==> config.mk <==
export PLATFORM = asap7
export DESIGN_NAME = l1i_refill_unit
export DESIGN_NICKNAME = d
export VERILOG_FILES = /design/src/rtl/l1i_refill_unit.sv
export SDC_FILE = /design/constraint.sdc
export NUM_CORES = 2
export LEC_CHECK = 0
export BUFFER_PORTS_ARGS = -buffer_cell BUFx2_ASAP7_75t_R
export CORE_ASPECT_RATIO = 1.25
export CORE_UTILIZATION = 45
export CORNER = TC
export CTS_CLUSTER_SIZE = 8
export DETAILED_ROUTE_END_ITERATION = 7
export GPL_TIMING_DRIVEN = 0
export PLACE_DENSITY = 0.73
export SETUP_SLACK_MARGIN = 50.0
export SYNTH_ARGS = -nofsm -noshare
export SYNTH_HDL_FRONTEND = slang
export SYNTH_SLANG_ARGS = --single-unit
==> constraint.sdc <==
# times in ps, capacitances in fF
create_clock -name clock_i -period 16370 [get_ports clock_i]
set_clock_uncertainty 20 [all_clocks]
set_input_delay 2455.5 -clock clock_i [delete_from_list [all_inputs] [get_ports clock_i]]
set_output_delay 2455.5 -clock clock_i [all_outputs]
set_load 3 [all_outputs]
==> src/rtl/l1i_refill_unit.sv <==
// L1 instruction-cache refill unit.
// Takes one miss at a time from the L1I and sends a line-aligned request to L2/memory.
// It then gathers two consecutive cache lines of response beats: the missed line and
// the next sequential line. It returns them to the cache with a single-cycle update strobe.
module l1i_refill_unit #(
  parameter int fetchingAddressWidth    = 64,
  parameter int cacheLineWith           = 512,
  parameter int offsetWidth             = 6,
  parameter int beatWidth               = 128,
  parameter int PidSize                 = 20,
  parameter int TidSize                 = 16,
  parameter int instructionCounterWidth = 64
) (
  input  logic                               clock_i,
  input  logic                               reset_i,
  input  logic                               flush_i,
  // miss port from the L1I
  input  logic                               cacheMiss_i,
  input  logic [fetchingAddressWidth-1:0]    missedAddress_i,
  input  logic [instructionCounterWidth-1:0] missedInstMajorId_i,
  input  logic [PidSize-1:0]                 missedPid_i,
  input  logic [TidSize-1:0]                 missedTid_i,
  // request channel to L2/memory
  output logic                               memReqValid_o,
  input  logic                               memReqReady_i,
  output logic [fetchingAddressWidth-1:0]    memReqAddress_o,
  output logic [PidSize-1:0]                 memReqPid_o,
  output logic [TidSize-1:0]                 memReqTid_o,
  // response beats from L2/memory
  input  logic                               memRespValid_i,
  input  logic [beatWidth-1:0]               memRespData_i,
  output logic                               memRespReady_o,
  // update port back into the L1I
  output logic                               cacheUpdate_o,
  output logic [fetchingAddressWidth-1:0]    cacheUpdateAddress_o,
  output logic [cacheLineWith-1:0]           cacheUpdateLine1_o,
  output logic [cacheLineWith-1:0]           cacheUpdateLine2_o,
  output logic [PidSize-1:0]                 cacheUpdatePid_o,
  output logic [TidSize-1:0]                 cacheUpdateTid_o,
  output logic [instructionCounterWidth-1:0] fillInstMajorId_o,
  output logic                               busy_o
);

  // Two lines are fetched per miss. beatWidth must divide cacheLineWith.
  localparam int BeatsPerFill = 2 * cacheLineWith / beatWidth;
  localparam int BeatCntWidth = (BeatsPerFill > 1) ? $clog2(BeatsPerFill) : 1;
  localparam int FillWidth    = 2 * cacheLineWith;

  // Mask of the line-offset bits. They are cleared to form the request address.
  localparam logic [fetchingAddressWidth-1:0] OffsetMask =
    fetchingAddressWidth'((64'd1 << offsetWidth) - 64'd1);

  typedef enum logic [1:0] {
    ST_IDLE,
    ST_REQ,
    ST_FILL,
    ST_UPDATE
  } state_e;

  state_e                             state_q;
  logic                               miss_prev_q;
  logic                               drop_q;
  logic [BeatCntWidth-1:0]            beat_cnt_q;

  // Staging buffer for both lines.
  // Slot 0 is at the most-significant end, so Line1 = {beat0, beat1, ...}.
  logic [FillWidth-1:0]               fill_q;
  logic [FillWidth-1:0]               fill_d;

  // Captured miss: drives the request channel and later the update port.
  logic                               req_valid_q;
  logic [fetchingAddressWidth-1:0]    req_addr_q;
  logic [PidSize-1:0]                 req_pid_q;
  logic [TidSize-1:0]                 req_tid_q;
  logic [instructionCounterWidth-1:0] req_id_q;

  logic                               resp_ready_q;
  logic                               busy_q;

  // Update-port registers. They are only reloaded when a fill completes undropped.
  // Between fills they hold the last delivered values.
  logic                               upd_q;
  logic [fetchingAddressWidth-1:0]    upd_addr_q;
  logic [cacheLineWith-1:0]           upd_line1_q;
  logic [cacheLineWith-1:0]           upd_line2_q;
  logic [PidSize-1:0]                 upd_pid_q;
  logic [TidSize-1:0]                 upd_tid_q;
  logic [instructionCounterWidth-1:0] upd_id_q;

  logic                               miss_edge;
  logic                               beat_fire;
  logic                               last_beat;
  logic                               drop_d;
  logic [BeatsPerFill-1:0]            slot_hit;

  // A miss only counts on its rising edge. A concurrent flush suppresses it.
  assign miss_edge = cacheMiss_i & ~miss_prev_q & ~flush_i;
  assign beat_fire = (state_q == ST_FILL) & memRespValid_i;
  assign last_beat = (beat_cnt_q == BeatCntWidth'(BeatsPerFill - 1));
  // A flush arriving together with the final beat must still suppress the update.
  assign drop_d    = drop_q | flush_i;

  // Route the incoming beat into its slot of the staging buffer.
  // Slots are placed big-endian.
  genvar gi;
  generate
    for (gi = 0; gi < BeatsPerFill; gi++) begin : g_slot
      assign slot_hit[gi] = beat_fire & (beat_cnt_q == BeatCntWidth'(gi));
      assign fill_d[(BeatsPerFill-1-gi)*beatWidth +: beatWidth] =
        slot_hit[gi] ? memRespData_i
                     : fill_q[(BeatsPerFill-1-gi)*beatWidth +: beatWidth];
    end
  endgenerate

  // Miss-handling FSM with all outputs registered.
  always_ff @(posedge clock_i or posedge reset_i) begin
    if (reset_i) begin
      state_q      <= ST_IDLE;
      miss_prev_q  <= 1'b0;
      drop_q       <= 1'b0;
      beat_cnt_q   <= '0;
      fill_q       <= '0;
      req_valid_q  <= 1'b0;
      req_addr_q   <= '0;
      req_pid_q    <= '0;
      req_tid_q    <= '0;
      req_id_q     <= '0;
      resp_ready_q <= 1'b0;
      busy_q       <= 1'b0;
      upd_q        <= 1'b0;
      upd_addr_q   <= '0;
      upd_line1_q  <= '0;
      upd_line2_q  <= '0;
      upd_pid_q    <= '0;
      upd_tid_q    <= '0;
      upd_id_q     <= '0;
    end else begin
      miss_prev_q <= cacheMiss_i;
      upd_q       <= 1'b0;
      fill_q      <= fill_d;

      case (state_q)
        ST_IDLE: begin
          if (miss_edge) begin
            req_addr_q  <= missedAddress_i & ~OffsetMask;
            req_pid_q   <= missedPid_i;
            req_tid_q   <= missedTid_i;
            req_id_q    <= missedInstMajorId_i;
            req_valid_q <= 1'b1;
            busy_q      <= 1'b1;
            state_q     <= ST_REQ;
          end
        end

        ST_REQ: begin
          if (memReqReady_i) begin
            // Once the handshake happens the request is out.
            // A simultaneous flush only marks the returning data as unwanted.
            req_valid_q  <= 1'b0;
            resp_ready_q <= 1'b1;
            beat_cnt_q   <= '0;
            drop_q       <= flush_i;
            state_q      <= ST_FILL;
          end else if (flush_i) begin
            req_valid_q <= 1'b0;
            busy_q      <= 1'b0;
            state_q     <= ST_IDLE;
          end
        end

        ST_FILL: begin
          // Keep draining after a flush so the response stream stays aligned.
          drop_q <= drop_d;
          if (beat_fire) begin
            beat_cnt_q <= beat_cnt_q + 1'b1;
            if (last_beat) begin
              resp_ready_q <= 1'b0;
              upd_q        <= ~drop_d;
              state_q      <= ST_UPDATE;
              if (!drop_d) begin
                upd_addr_q  <= req_addr_q;
                upd_line1_q <= fill_d[FillWidth-1:cacheLineWith];
                upd_line2_q <= fill_d[cacheLineWith-1:0];
                upd_pid_q   <= req_pid_q;
                upd_tid_q   <= req_tid_q;
                upd_id_q    <= req_id_q;
              end
            end
          end
        end

        ST_UPDATE: begin
          drop_q  <= 1'b0;
          busy_q  <= 1'b0;
          state_q <= ST_IDLE;
        end

        default: begin
          state_q      <= ST_IDLE;
          req_valid_q  <= 1'b0;
          resp_ready_q <= 1'b0;
          busy_q       <= 1'b0;
          drop_q       <= 1'b0;
        end
      endcase
    end
  end

  assign memReqValid_o        = req_valid_q;
  assign memReqAddress_o      = req_addr_q;
  assign memReqPid_o          = req_pid_q;
  assign memReqTid_o          = req_tid_q;
  assign memRespReady_o       = resp_ready_q;
  assign cacheUpdate_o        = upd_q;
  assign cacheUpdateAddress_o = upd_addr_q;
  assign cacheUpdateLine1_o   = upd_line1_q;
  assign cacheUpdateLine2_o   = upd_line2_q;
  assign cacheUpdatePid_o     = upd_pid_q;
  assign cacheUpdateTid_o     = upd_tid_q;
  assign fillInstMajorId_o    = upd_id_q;
  assign busy_o               = busy_q;

endmodule

### Word level (Yosys, flattened, before mapping)

Index checks and enable logic that the tools add are counted.

| cells by class | value |
|---|---|
| add/sub/neg operators | 1 |
| equal/unequal tests | 17 |
| mux-type cells | 32 |
| bitwise logic cells | 15 |
| reductions and logical operators | 14 |

Operators by type and width:

| operator | number |
|---|---|
| $mux 128 | 8 |
| $reduce_and 4->1 | 4 |
| $eq 3x3->1 const B | 4 |
| $ne 2x2->1 const B | 6 |
| $and 1x1->1 | 11 |
| $mux 1 | 11 |
| $mux 2 | 5 |
| $pmux 2 s4 | 1 |
| $eq 3x2->1 const B | 2 |
| $mux 3 | 2 |
| $pmux 1 s3 | 2 |
| $pmux 3 s2 | 1 |
| $reduce_and 3->1 | 2 |
| $reduce_bool 3->1 | 2 |
| $eq 2x2->1 const B | 2 |
| $pmux 1 s2 | 2 |
| $reduce_and 2->1 | 2 |
| $reduce_bool 2->1 | 2 |
| $add 3x1->3 const B | 1 |
| $eq 3x1->1 const B | 1 |
| $logic_not 3->1 | 1 |
| $ne 3x3->1 const B | 1 |
| $not 1->1 | 3 |
| $eq 2x1->1 const B | 1 |
| 2 further kinds | 2 |

| storage, ports and cells | value |
|---|---|
| flip-flop bits (word level) | 2375 |
| logic and storage cells | 98 |

### Longest topological paths before layout

| depth | value |
|---|---|
| depth after elaboration | 5 |
| depth in mapped cells | 9 |

### Worst setup path before layout

No wires, ideal clock.

| path | value |
|---|---|
| path type | input to register |
| start point | input flush_i |
| end point | register upd_line2_q[128] (netlist: cacheUpdateLine2_o[128]) |
| library setup time | 18.9 ps |
| data arrival time | 2663.9 ps |
| path slack | 13667.2 ps |
| cell stages on the path | 8 |
| cells stage by stage | INVx1 AND4x1 BUFx3 BUFx3 BUFx2 BUFx2 AO31x2 OA21x2 |

| between the ends | value |
|---|---|
| longest elaborated chain between the ends | 3 |

RTL lines:

| item | RTL line | RTL |
|---|---|---|
| from (decl) | 16 | `input logic flush_i,` |
| $or 1x1->1 | 101 | `assign drop_d = drop_q \| flush_i;` |
| $not 1->1 (no line) | -- |  |
| $reduce_and 4->1 (no line) | -- |  |
| to (signal assigned) | 183 | `upd_line2_q <= fill_d[cacheLineWith-1:0];` |
| to (decl) | 85 | `logic [cacheLineWith-1:0] upd_line2_q;` |

Every way passes these cells.
A chain may end at the register's enable or synchronous reset.

==> reports/summary.txt <==
status - complete, no violations
CTS tree - done
number of warnings reported in the yosys synthesis log - 1
Place WS - 13289 ps
vias after detailed routing - 109.7k
data arrival time at the worst-slack endpoint - 3149 ps
cell type with the highest aggregate area in the netlist - DFFASRHQNx1_ASAP7_75t_R
number of standard cells in the final layout excluding fillers - 13.79k
Critical R2R Capture - cacheUpdateLine1_o[149]$_DFFE_PP0P_
largest net degree at the start of global routing - 61
largest buffer count on any clock path - 4
number of filler cells placed in the layout - 15.41k
cell total after placement - 13.45k
clock root buffer - BUFx16f_ASAP7_75t_R
clock sink count - 2247
stage delay of the slowest cell on the critical path - 44 ps
logic gate share of total power - 24.1%
list of cells traversed by the critical path - BUFx2, INVx4, BUFx24, BUFx24, BUFx24, BUFx24, BUFx24, BUFx24, BUFx24, BUFx24, BUFx24, BUFx24, BUFx24, BUFx24
number of resized instances in the post-cts repair step - 0
number of antenna cells inserted - 0
commonest cells after routing, fill and taps aside - BUFx2_ASAP7_75t_R, DFFASRHQNx1_ASAP7_75t_R, TIEHIx1_ASAP7_75t_R
clock buffers created by TritonCTS - 322
final-layout setup total negative slack - 0 ps
min-delay worst type - register to register
post-synthesis cell area - 1464 um2
RSZ-0062 raised after global routing - false
Leak - 1492 nW
share of layout cells above drive strength 1 - 27.08%
# hold bufs at CTS - 0
design area - 1852 um2
average vias per placed instance - 7.954
all-layer global routing usage - 16.80%
cell type of the slowest stage on the worst timing path - BUFx24_ASAP7_75t_R
Reg2Reg Setup Slack - 15837 ps
router iterations before antenna repair - 6
number of pins exceeding their max-slew limit in the final report - 0
maximum capacitance violations - 0
number of buffers inserted by port buffering - 1443
Avg WL per Cell - 3.668 um
measured slew at the worst slew-check pin - 225.2 ps
synthesized instance count - 8997
peak fanout along the critical path - 56
# H-tree levels - 5
switching power - 0.0001969 W
placer congestion estimate - 0.6970
startpoint of the worst setup timing path - reset_i
synth unique cells - 28
total I/O pin count - 1590
number of DRC markers after the initial detailed-route iteration - 2879
placed wire-length estimate after detailed placement - 38.23 mm
most common cell after layout, fill and taps aside - BUFx2_ASAP7_75t_R
post-placement cell area - 1708 um2
maximum frequency from static timing analysis - 330.3 MHz
worst-case headroom to the max-slew limit - 29.63%
setup ws final - 13343 ps
count of cells along the worst register-to-register path - 8
Reg clk slew, reported paths - 10 ps
Max rail drop VDD - 0.1601 mV
Hold Vio Cnt, Final - 0
beginning of the worst register-to-register path - beat_cnt_q[2]$_DFFE_PP0P_
capturing element type of the critical path - asynchronous set/reset pin
antenna viol nets, final - 0
Setup-failing EPs final - 0
average cell area after synthesis - 0.1627 um2
launch point of the worst hold path - cacheUpdateLine2_o[479]$_DFFE_PP0P_
die extent in x - 53.01 um
Most common cell on crit path - BUFx24_ASAP7_75t_R
Seq cells post-synth - 2247
worst-skew pair later-pin latency - 136 ps
Clock Power Share - 40.4%
effective utilization at floorplan - 45.25%
core box area - 3234 um2
cell-internal power - 0.0004639 W
min Tclk post-route - 3027 ps
Min-Delay Endpoint - cacheUpdateLine2_o[479]$_DFFE_PP0P_
overall die height - 65.76 um
number of cell rows - 235
register share of total power - 35.5%
post-synthesis sequential area ratio - 58.20%
Overall Power - 0.0006624 W
wire length of the first global-routing pass - 68.50 mm
net count reported at finish - 13.36k
Final period util - 18.49%
fraction of power spent switching nets - 29.73%
fraction of synthesized cell area taken by the top area cell type - 58.20%
# Post-CTS Setup Buffers - 0
category of the most critical setup path - input port to asynchronous set/reset pin
drc violations - 0
die area - 3486 um2
remaining global-route overflow - 0
ratio of total power to cell area - 357.7 nW/um2
number of global-route vias before repair - 93.40k
crit path launch type - input port
Total Routed Length - 50.58 mm
area grow syn2layout - 26.52%
Synth area leaders - DFFASRHQNx1_ASAP7_75t_R, AOI21x1_ASAP7_75t_R, AO21x1_ASAP7_75t_R, AND4x1_ASAP7_75t_R, BUFx2_ASAP7_75t_R
data required time of the worst path - 16491 ps
worst hold stages - 1
==> per-stage QoR <==
stage	util [%]	hold slack [ps]
after CTS	57.25	37.85
after global routing	57.25	39.06
final	57.25	37.79
after detailed placement	52.80	37.32
after floorplan	-	34.92
after global placement	52.19	36.80
==> per-layer routing <==
layer	up-vias	routed length (um)	global-route usage, %	part of all wire [%]
M7	-	43	0.09904	0.085
M6	10	21	0	0.042
M5	40	2675	5.346	5.3
M4	1586	9025	9.249	18
M3	10710	24670	34.34	49
M2	61770	14150	33.98	28
M1	35570	-	-	-
==> flip-flops by register name, summed over array words and instances, names as in the netlist, 2 cells and up <==
signal,count
beat_cnt_q,3
cacheUpdatePid_o,20
cacheUpdateLine1_o,512
cacheUpdateTid_o,16
memReqPid_o,20
state_q,2
memReqAddress_o,58
cacheUpdateLine2_o,512
req_id_q,64
cacheUpdateAddress_o,58
fill_q,896
memReqTid_o,16
fillInstMajorId_o,64
==> cell usage after synthesis <==
cell type,instances
XNOR2x2_ASAP7_75t_R,1
NAND2x1_ASAP7_75t_R,161
OA211x2_ASAP7_75t_R,1
TIEHIx1_ASAP7_75t_R,1
BUFx3_ASAP7_75t_R,41
BUFx2_ASAP7_75t_R,844
AO21x1_ASAP7_75t_R,1032
OR5x1_ASAP7_75t_R,1
BUFx6f_ASAP7_75t_R,43
AND4x1_ASAP7_75t_R,837
BUFx12f_ASAP7_75t_R,5
BUFx4f_ASAP7_75t_R,2
AO31x2_ASAP7_75t_R,256
OR4x1_ASAP7_75t_R,98
OAI22x1_ASAP7_75t_R,1
INVx2_ASAP7_75t_R,3
OAI21x1_ASAP7_75t_R,2
DFFASRHQNx1_ASAP7_75t_R,2247
AND2x2_ASAP7_75t_R,4
NOR2x1_ASAP7_75t_R,643
INVx1_ASAP7_75t_R,1288
OR3x1_ASAP7_75t_R,3
AND3x1_ASAP7_75t_R,6
OA21x2_ASAP7_75t_R,512
TIELOx1_ASAP7_75t_R,1
OR2x2_ASAP7_75t_R,1
AOI21x1_ASAP7_75t_R,959
AND5x1_ASAP7_75t_R,4
==> layout make-up <==
cell class	count	area, um2	area share (%)
repair buffers	1488	124.6	6.731
plain buffers	935	72.93	3.938
multi-input cells	4522	482.3	26.05
inverters	1291	56.56	3.054
tie cells	2259	98.81	5.336
clock inverters	15	5.803	0.3134
well taps	707	20.62	1.113
clock buffers	326	138.4	7.472
flip-flops and latches	2247	851.8	46.00
==> how the worst max path moves through the flow <==
stage,end,slack [ps],depth (start not counted)
2_1_floorplan,beat_cnt_q[0]$_DFFE_PP0P_,7559,1
5_1_grt,fill_q[711]$_DFF_PP0_,13327,14
3_3_place_gp,cacheUpdateLine1_o[194]$_DFFE_PP0P_,5360,2
3_5_place_dp,cacheUpdateLine1_o[194]$_DFFE_PP0P_,13289,14
6_report,fill_q[709]$_DFF_PP0_,13343,14
4_1_cts,fill_q[709]$_DFF_PP0_,13450,14
==> worst max-delay path, delay by kind of cell <==
family | cells | cell delay [ps]
buffers and inverters | 14 | 525
==> power groups by stage <==
stage	registers [W]	clock network [W]	logic, W
finish	0.000235	0.000267	0.000160
global route	0.000237	0.000273	0.000165
CTS	0.000235	0.000267	0.000158
detailed placement	0.000237	0	0.000157
global placement	0.000268	0	0.000154
floorplan	0.000255	0	0.000122
==> logic make-up (layout without fill, tap and decap cells) <==
group / after synthesis / count (layout) / synth area share, %
DFF: 2247 / 2247 / 58.20
xor gates and xnor gates: 1 / 1 / 0.01096
buffers and inverters: 2226 / 4055 / 8.844
AOI/OAI and AO/OA: 2763 / 2763 / 21.49
other: 2 / 2259 / 0.005977
and+or+nand+nor: 1758 / 1758 / 11.45
Power figures use the tool's default switching activity.
